===== src/rtl/robo_escalonador.sv =====
// Actuator command scheduler: fixed-priority arbitration between the safety and
// navigation requesters, with a timed actuator pulse per command and a bumper abort.
module robo_escalonador #(
   parameter int PASSO_FRENTE  = 4,
   parameter int PASSO_GIRO    = 6,
   parameter int PASSO_REMOVER = 8,
   parameter int CNT_W         = 8
) (
   input  logic       clock,
   input  logic       reset,
   input  logic       req_nav,
   input  logic [1:0] cmd_nav,
   output logic       ack_nav,
   input  logic       req_seg,
   input  logic [1:0] cmd_seg,
   output logic       ack_seg,
   input  logic       B,
   output logic       motor_frente,
   output logic       motor_giro,
   output logic       garra,
   output logic       ocupado,
   output logic       concluido,
   output logic       abortado
);

   typedef enum logic [1:0] {OCIOSO, EXECUTA, PAUSA} estado_t;

   localparam logic [1:0] CMD_NADA    = 2'b00;
   localparam logic [1:0] CMD_FRENTE  = 2'b01;
   localparam logic [1:0] CMD_GIRO    = 2'b10;
   localparam logic [1:0] CMD_REMOVER = 2'b11;

   // Counter is preloaded with N-1 so the actuator is high for exactly N cycles.
   function automatic logic [CNT_W-1:0] duracao(input logic [1:0] c);
      case (c)
         CMD_FRENTE:  duracao = CNT_W'(PASSO_FRENTE - 1);
         CMD_GIRO:    duracao = CNT_W'(PASSO_GIRO - 1);
         CMD_REMOVER: duracao = CNT_W'(PASSO_REMOVER - 1);
         default:     duracao = '0;
      endcase
   endfunction

   // Actuator vector ordered {frente, giro, garra}; one-hot by construction.
   function automatic logic [2:0] atuadores(input logic [1:0] c);
      case (c)
         CMD_FRENTE:  atuadores = 3'b100;
         CMD_GIRO:    atuadores = 3'b010;
         CMD_REMOVER: atuadores = 3'b001;
         default:     atuadores = 3'b000;
      endcase
   endfunction

   estado_t          estado, estado_n;
   logic [1:0]       cmd_ativo, cmd_ativo_n;
   logic [CNT_W-1:0] cnt, cnt_n;
   logic [2:0]       atu_n;
   logic             ack_nav_n, ack_seg_n, concluido_n, abortado_n;
   logic             valido_nav, valido_seg;

   assign valido_nav = req_nav && (cmd_nav != CMD_NADA);
   assign valido_seg = req_seg && (cmd_seg != CMD_NADA);

   always_comb begin
      estado_n    = estado;
      cmd_ativo_n = cmd_ativo;
      cnt_n       = cnt;
      atu_n       = 3'b000;
      ack_nav_n   = 1'b0;
      ack_seg_n   = 1'b0;
      concluido_n = 1'b0;
      abortado_n  = 1'b0;
      case (estado)
         OCIOSO: begin
            if (valido_seg) begin
               cmd_ativo_n = cmd_seg;
               cnt_n       = duracao(cmd_seg);
               atu_n       = atuadores(cmd_seg);
               ack_seg_n   = 1'b1;
               estado_n    = EXECUTA;
            end else if (valido_nav) begin
               cmd_ativo_n = cmd_nav;
               cnt_n       = duracao(cmd_nav);
               atu_n       = atuadores(cmd_nav);
               ack_nav_n   = 1'b1;
               estado_n    = EXECUTA;
            end
         end
         EXECUTA: begin
            // Bumper takes precedence even on the last cycle of an advance.
            if (cmd_ativo == CMD_FRENTE && B) begin
               concluido_n = 1'b1;
               abortado_n  = 1'b1;
               estado_n    = PAUSA;
            end else if (cnt == '0) begin
               concluido_n = 1'b1;
               estado_n    = PAUSA;
            end else begin
               cnt_n = cnt - 1'b1;
               atu_n = atuadores(cmd_ativo);
            end
         end
         PAUSA: begin
            estado_n = OCIOSO;
         end
         default: begin
            estado_n = OCIOSO;
         end
      endcase
   end

   always_ff @(posedge clock) begin
      if (reset) begin
         estado       <= OCIOSO;
         cmd_ativo    <= CMD_NADA;
         cnt          <= '0;
         motor_frente <= 1'b0;
         motor_giro   <= 1'b0;
         garra        <= 1'b0;
         ack_nav      <= 1'b0;
         ack_seg      <= 1'b0;
         ocupado      <= 1'b0;
         concluido    <= 1'b0;
         abortado     <= 1'b0;
      end else begin
         estado       <= estado_n;
         cmd_ativo    <= cmd_ativo_n;
         cnt          <= cnt_n;
         motor_frente <= atu_n[2];
         motor_giro   <= atu_n[1];
         garra        <= atu_n[0];
         ack_nav      <= ack_nav_n;
         ack_seg      <= ack_seg_n;
         ocupado      <= (estado_n != OCIOSO);
         concluido    <= concluido_n;
         abortado     <= abortado_n;
      end
   end

endmodule

===== config.mk =====
export PLATFORM = asap7
export DESIGN_NAME = robo_escalonador
export DESIGN_NICKNAME = d
export VERILOG_FILES = /design/src/rtl/robo_escalonador.sv
export SDC_FILE = /design/constraint.sdc
export NUM_CORES = 1
export LEC_CHECK = 0
export BUFFER_PORTS_ARGS = -buffer_cell BUFx4_ASAP7_75t_R
export CAP_MARGIN = 30
export CORE_ASPECT_RATIO = 1.25
export CORE_MARGIN = 0.5
export CORE_UTILIZATION = 45
export CORNER = TC
export DETAILED_ROUTE_END_ITERATION = 10
export GPL_TIMING_DRIVEN = 1
export PLACE_DENSITY_LB_ADDON = 0.25
export SLEW_MARGIN = 20
export SYNTH_ARGS = -nofsm -noshare
export SYNTH_HDL_FRONTEND = slang
export SYNTH_SLANG_ARGS = --single-unit

===== constraint.sdc =====
# times in ps, capacitances in fF
create_clock -name clock -period 324 [get_ports clock]
set_clock_uncertainty 15 [all_clocks]
set_input_delay 32.4 -clock clock [delete_from_list [all_inputs] [get_ports clock]]
set_output_delay 32.4 -clock clock [all_outputs]
set_load 2 [all_outputs]

* Yosys cells after proc, flatten, opt, wreduce, memory -nomap -nowiden
Cells that the tools add are included.
** Operators by class
- Bitwise operators :: 2
- Multiply operators :: 0
- Shift-type cells :: 0
- Multiplexer cells :: 27
- Add/subtract/negate cells :: 1
- Order comparisons :: 0
- Equality and inequality tests :: 13
- Div/mod/pow operators :: 0
- Reduce and logical (&&, ||, !) cells :: 15
** Operators by type and width (number)
- 3-bit case mux with 3 select lines :: 5
- 8-bit two-way mux :: 4
- 8-bit case mux with 2 select lines :: 1
- 2-bit == test, second input constant :: 6
- 2-bit two-way mux :: 6
- 3-bit two-way mux :: 4
- 2-bit nonzero test :: 5
- 2-bit by 1-bit == test with 1-bit output, second input constant :: 4
- 8-bit zero test :: 1
- 8-bit by 1-bit subtractor with 8-bit output, second input constant :: 1
- 3-bit case mux with 2 select lines :: 1
- 1-bit two-way mux :: 5
- 2-bit inequality test, second input constant :: 2
- 2-bit case mux with 2 select lines :: 1
- 4-bit AND reduction :: 1
- 2-bit OR reduction :: 2
- 1-bit logical AND :: 3
- 3-bit inequality test, second input constant :: 1
- 3-bit OR reduction :: 1
- 2-bit zero test :: 1
- 1-bit inverter :: 2
- 2-bit AND reduction :: 1
** Storage, ports and cells
- Input port bits :: 9
- Bits in read-only memories :: 0
- Output and inout port bits :: 8
- Latch bits :: 0
- Flip-flop bits (word level) :: 20
- Memories :: 0
- RAM bits :: 0
- Word-level logic and storage cells :: 69

* Logic depth before layout (Yosys ltp)
Gate-level depths: netlist of run 1.
- Depth in word-level cells :: 6
- Mapped depth :: 6
- Mapped depth without buffers :: 5

* Worst setup path after synthesis of run 1
OpenSTA, ideal clock, no wires.
- Path type :: reg2reg
- From :: register cnt[2]
- To :: register cnt[4]
- Path slack :: 51.8 ps
- Data required time :: 302.2 ps
- Buffers on the path :: 0
- Arrival time :: 250.4 ps
- Stages on the path, launching flop included :: 6
- Clock period less this slack :: 272.2 ps
- Cell sequence :: DFFHQNx1 > AND5x2 > AND4x2 > OAI21x1 > AND2x4 > AO33x2
** On the way
- Word-level cells in the longest chain between the ends :: 4
- Elaborated cells between the ends (all ways) :: 7
- Classes of those cells :: add/sub (1); eq/ne (1); mux (3); reduce/logical (2)
** RTL lines
- from (decl) :: line 55 : logic [CNT_W-1:0] cnt, cnt_n;
- from (signal assigned) :: line 127 : cnt <= cnt_n;
- 8-bit by 1-bit subtractor with 8-bit output :: line 98 : cnt_n = cnt - 1'b1;
- 8-bit two-way mux :: line 94 : end else if (cnt == '0) begin
- 8-bit two-way mux :: line 90 : if (cmd_ativo == CMD_FRENTE && B) begin
- 8-bit case mux with 2 select lines :: line 72 : case (estado)
Parallel ways exist; a longest one is shown, timed or not. The select of a mux whose other input is x is not followed.
A chain may end at the register's enable or synchronous reset.

* Worst setup path after layout of run 1
- From :: register cnt[0]
- To :: register cnt[6]
Same word-level chain as after synthesis.

==> impl_metrics.tcl, run 1 <==
set metrics [dict create \
    gr-total-overflow 0 \
    drt_iter0_markers 25 \
    worst_slew_pin_slew_ps 88.3 \
    run_status "finished clean" \
    cts_num_sinks 20 \
    utilization_pct 55.0 \
    worst_ep_arrival_time_ps 320 \
    post_cts_resized 0 \
    cp_num_cells 5 \
    worst-path-buf-inv 0 \
    seqPwrFrac_pct 42.2 \
    diodes 0 \
    worstRegToRegCells 5 \
    netlist_area_sq_um 15.4 \
    die_w_microns 6.23 \
    core_area_sq_um 33.6 \
    syn2layout_area_growth_pct 20.2 \
    dp_hpwl_microns 205 \
    clk_pin_slew_ps 32 \
    root_buffer "BUFx2" \
    row_count 24 \
    rsz0062_at_grt "no" \
    reg2reg_slack_ps 36 \
    grt_pass1_vias 1122 \
    pwr-share-clk_pct 11.7 \
    synth_nets 131 \
    drc 0 \
    cp-start-kind "register" \
    critPathTopFamily "simple AND/OR/NAND/NOR gates" \
    clock_path_buffers 2 \
    cp-startpoint "cnt[0]$_SDFFE_PP0P_" \
    min_to "cmd_ativo[1]$_SDFFE_PP0P_" \
    fin_cells 187 \
    maxCapViolCount 0 \
    fmax_mhz 3470 \
    nNetsFinal 150 \
    leakagePower_nw 14.9 \
    intPower_uw 166 \
    grt.total_usage_pct 7.74 \
    die_h_microns 7.53 \
    comb_power_share_pct 46.1 \
    period_minus_slack_ps 288 \
    max_slew_margin_pct 72.4 \
    wl_m3_microns 135 \
    wl_m4_microns 14 \
    io_buffers 16 \
    top_layer "M5" \
    hold_viol_final 0 \
    ys_seq_elements 20 \
    r2r_start "cnt[0]$_SDFFE_PP0P_" \
    power_switching_share_pct 35.8 \
    yosys_warnings 1 \
    start_util_pct 45.7 \
    finalWorstSetupSlack_ps 35.9 \
    slowest_stage "DFFHQNx1" \
    slowest_delay_ps 71 \
    pre_cts_slack_ps 39.0 \
    via_per_inst 5.87 \
    min_path_type "primary input to register" \
    power_uw 259 \
    post_drt_wl_per_cell_microns 1.37 \
    cts_buffers 3 \
    hp-start "reset" \
    stdcell_area_sq_um 18.5 \
    cts_htree_levels 1 \
    pin_count 17 \
    crit_chain "AND5x2, AND4x2, OAI21x1, AND2x4, AO33x2" \
    powerDensity_nw_per_um2 14000 \
    postRouteAntennaNets 0 \
    min_path_cells 3 \
    path_class "register to register" \
    place_area_sq_um 18.2 \
    vias 1098 \
    synth_cell_types 28 \
    first_pass_iters 2 \
    gp_congestion 0.490 \
    yosysSeqAreaShare_pct 38.0 \
    syn_inst 122 \
    worst-path-max-fanout 7 \
    grt_max_degree 11 \
    clk_latency_ps 45 \
    tns_ps 0 \
    dp_cells 183 \
    cts_tree "built" \
    r2r-end "cnt[6]$_SDFFE_PP0P_" \
    setup_violations 0 \
    p_sw_uw 92.5 \
    grt_pass1_wl_microns 453 \
    cp-end-kind "register" \
    drive_above_1_share_pct 38.8 \
    ir_worst_vdd_uv 6230 \
    finalWirelength_microns 256 \
    synth_area_per_cell_sq_um 0.126 \
    n_fill_cell 187 \
    drt-m2-wl_microns 96 \
    fin_crit_sh_pct 88.9 \
    drv_slew 0 \
    dieArea_sq_um 46.9 \
    cp.required_ps 356 \
    hold_ws_ps 5.41 \
]
-- cells in the final DEF (no fill, tap or decap), drive strengths merged, types with 3 or more instances in the layout --
cell | synthesis | final
INV | 22 | 22
DFFHQN | 20 | 20
BUF | 3 | 20
OA21 | 13 | 13
AND3 | 12 | 12
AND2 | 9 | 9
OR3 | 7 | 7
NAND2 | 5 | 5
AND4 | 4 | 4
NOR2 | 3 | 3
OAI21 | 3 | 3
AO21 | 3 | 3
AOI211 | 3 | 3
-- registers in the layout, indices dropped and copies added, names as in the netlist --
| signal | flops |
|---|---|
| abortado | 1 |
| estado | 2 |
| ack_nav | 1 |
| cnt | 8 |
| ack_seg | 1 |
| ocupado | 1 |
| cmd_ativo | 2 |
| motor_frente | 1 |
| garra | 1 |
| concluido | 1 |
| motor_giro | 1 |
-- routing by layer --
| layer | global-route usage, % | vias up |
|---|---|---|
| M1 | - | 461 |
| M6 | 0 | 0 |
| M2 | 17.6 | 570 |
| M4 | 1.64 | 14 |
| M3 | 15.3 | 53 |
| M7 | 0 | - |
| M5 | 3.13 | 0 |
-- cells in the mapped netlist --
cell,number,area [sq um]
AND2x2,8,0.700
AND2x4,1,0.146
AND3x1,10,0.875
AND3x2,2,0.204
AND4x1,2,0.204
AND4x2,2,0.233
AND5x2,1,0.292
AO21x1,3,0.262
AO221x1,1,0.146
AO32x1,2,0.233
AO33x2,2,0.292
AOI211x1,3,0.525
AOI21x1,2,0.233
AOI221x1,2,0.408
BUFx2,3,0.219
DFFHQNx1,20,5.83
INVx1,21,0.919
INVx3,1,0.0729
NAND2x1,5,0.437
NOR2x1,3,0.262
OA211x2,1,0.117
OA21x2,13,1.33
OAI21x1,3,0.350
OR2x2,1,0.0875
OR3x1,6,0.525
OR3x2,1,0.102
OR4x1,2,0.204
XNOR2x2,1,0.160
-- worst max-delay path by stage --
stage	endpoint	slack, ps
after floorplan	cnt[4]$_SDFFE_PP0P_	52
after global placement	cnt[6]$_SDFFE_PP0P_	43
after detailed placement	cnt[6]$_SDFFE_PP0P_	39
after CTS	cnt[6]$_SDFFE_PP0P_	38
after global routing	cnt[6]$_SDFFE_PP0P_	30
final	cnt[6]$_SDFFE_PP0P_	36
-- kinds of logic after synthesis --
logic type      count (synthesis)  share of synthesized area, %
xor+xnor                        1                          1.04
buf+inv                        25                          7.87
flops                          20                          38.0
compound gates                 32                          25.3
simple gates                   44                          27.8
-- power by group through the flow --
stage | combinational [mW] | clock, mW | sequential, mW
2_1_floorplan | 0.104 | 0 | 0.110
3_3_place_gp | 0.117 | 0 | 0.112
3_5_place_dp | 0.119 | 0 | 0.112
4_1_cts | 0.119 | 0.0311 | 0.109
5_1_grt | 0.125 | 0.0328 | 0.110
6_report | 0.119 | 0.0303 | 0.109
-- what timing repair did --
action / 4_1_cts / 5_1_grt
setup buffers: 0 / 0
hold endpoints to repair: 5 / 0
hold buffers: 1 / 0
-- tightest hold or removal path, delay by kind of cell --
family	cells	cell delay [ps]
buffers and inverters	2	39
AO/OA/AOI/OAI	1	11
-- area by class of cell --
cell class | instances | area [sq um] | share of cell area, %
clock buffers | 3 | 0.219 | 1.18
inverters | 22 | 0.991 | 5.37
multi-input cells | 77 | 8.33 | 45.1
flip-flops and latches | 20 | 5.83 | 31.6
well taps | 48 | 1.40 | 7.58
repair buffers | 17 | 1.71 | 9.23
(Power assumes the default switching activity.)
==> run 2, diff against run 1 <==
- clock period: 324 -> 340 ps (I/O delays scaled with it)
==> run 2 against run 1 <==
  * Wire length up 1.6%
  * Utilization stayed put
  * Final area unchanged
  * Flip-flop and latch count did not move
  * Non-clock buffer count is the same
  * Sequential power shrank 5%
  * Total power down 4.6%
  * Sequential share of layout area unchanged
  * Critical path type unchanged
  * Critical endpoint unchanged
  * Largest cell class unchanged
==> impl_metrics.tcl, run 2 (synthesis gave the netlist of run 1 again) <==
set metrics [dict create \
    leakagePower_nw 14.9 \
    gr-usage-m3_pct 15.5 \
    pin_count 17 \
    power_uw 247 \
    path_class "register to register" \
    fin_crit_sh_pct 84.4 \
    cp.required_ps 372 \
    max_slew_margin_pct 72.6 \
    cp-end-kind "register" \
    cp-start-kind "register" \
    clk_pin_slew_ps 33 \
    utilization_pct 55.0 \
    row_count 24 \
    start_util_pct 45.7 \
    cts_num_sinks 20 \
    nNetsFinal 150 \
    drive_above_1_share_pct 38.8 \
    clk_latency_ps 45 \
    post_drt_wl_per_cell_microns 1.39 \
    drv_slew 0 \
    hold_viol_final 0 \
    die_h_microns 7.53 \
    powerDensity_nw_per_um2 13400 \
    grt_pass1_wl_microns 452 \
    finalWirelength_microns 260 \
    dieArea_sq_um 46.9 \
    cts_buffers 3 \
    io_buffers 16 \
    fmax_mhz 3490 \
    period_minus_slack_ps 287 \
    pwr-share-clk_pct 11.8 \
    clock_path_buffers 2 \
    via_per_inst 6.05 \
    grt.total_usage_pct 7.64 \
    m4_usage_pct 1.45 \
    worst-path-max-fanout 7 \
    largest_reg_flops 8 \
    worst_slew_pin_slew_ps 87.6 \
    run_status "finished clean" \
    final_cell_mix "INVx1, DFFHQNx1, BUFx4" \
    regMostFlops "cnt" \
    gr-total-overflow 0 \
    power_switching_share_pct 35.9 \
    grt_pass1_vias 1118 \
    postCtsSetupRepairBufs 0 \
    die_w_microns 6.23 \
    drt_iter0_markers 31 \
    cts_tree "built" \
    vias 1132 \
    worst_ep_arrival_time_ps 319 \
    n_fill_cell 194 \
    syn2layout_area_growth_pct 20.2 \
    register_area_sq_um 5.83 \
    tns_ps 0 \
    hold_ws_ps 6.72 \
    grt_max_degree 11 \
    largestRegisters "cnt: 8 flops, cmd_ativo: 2 flops, estado: 2 flops" \
    use_m2_pct 17.2 \
    gp_congestion 0.490 \
    maxCapViolCount 0 \
    top_usage_layer "M2" \
    core_area_sq_um 33.6 \
    rsz0062_at_grt "no" \
    first_pass_iters 2 \
    intPower_uw 158 \
    comb_power_share_pct 46.0 \
    postRouteAntennaNets 0 \
    min_path_type "primary input to register" \
    dp_hpwl_microns 207 \
    p_sw_uw 88.5 \
    ir_worst_vdd_uv 5070 \
    drc 0 \
    multi_input_area_sq_um 8.33 \
    mostFrequentLayoutCell "INVx1" \
    diodes 0 \
    setup_violations 0 \
    root_buffer "BUFx2" \
    cts_htree_levels 1 \
    seqPwrFrac_pct 42.1 \
]
## run 2: cell counts in the layout (fill, tap and decap cells not counted)
No cell type changed its count.
## run 2: worst paths after layout
kind,to,start,slack [ps],depth (start not counted)
setup / recovery,cnt[6]$_SDFFE_PP0P_,cnt[0]$_SDFFE_PP0P_,53,5
hold / removal,cmd_ativo[1]$_SDFFE_PP0P_,reset,7,3
setup reg to reg,cnt[6]$_SDFFE_PP0P_,cnt[0]$_SDFFE_PP0P_,53,5
hold reg to reg,cnt[7]$_SDFFE_PP0P_,cnt[7]$_SDFFE_PP0P_,41,1
## run 2: power groups by stage
stage	clock network (mW)	logic, mW	registers (mW)
6_report	0.0292	0.114	0.104
5_1_grt	0.0312	0.119	0.105
2_1_floorplan	0	0.0987	0.104
3_3_place_gp	0	0.112	0.107
4_1_cts	0.0300	0.114	0.104
3_5_place_dp	0	0.113	0.107
## run 2: per-layer routing
metal	vias up	part of all wire, %	wire (microns)
M3	54	53	139
M2	606	37	96
M4	11	6.2	16
M7	-	0	0
M1	461	-	-
M5	0	3.1	8
M6	0	0	0
## run 2: through the flow
step | area, sq um | cells | worst slack, ps
after global placement | 18.2 | 183 | 58.6
after CTS | 18.5 | 187 | 54.5
after global routing | 18.5 | 187 | 46.6
final | 18.5 | 187 | 53.1
after detailed placement | 18.2 | 183 | 55.9
after floorplan | 15.4 | 122 | 67.8
## run 2: area by class of cell
type	instances	share of cell area, %
clock buffers	3	1.18
repair buffers	17	9.23
flip-flops and latches	20	31.6
well taps	48	7.58
multi-input cells	77	45.1
inverters	22	5.37
## run 2: what timing repair did
action                    CTS  global route
gates resized for setup     0             0
hold buffers                1             0
hold endpoints to repair    5             0
## run 2: critical path, stage by stage, from the launching register on
cell and delay [ps]:
DFFHQNx1 71, AND5x2 53, AND4x2 50, OAI21x1 26, AND2x4 32, AO33x2 40
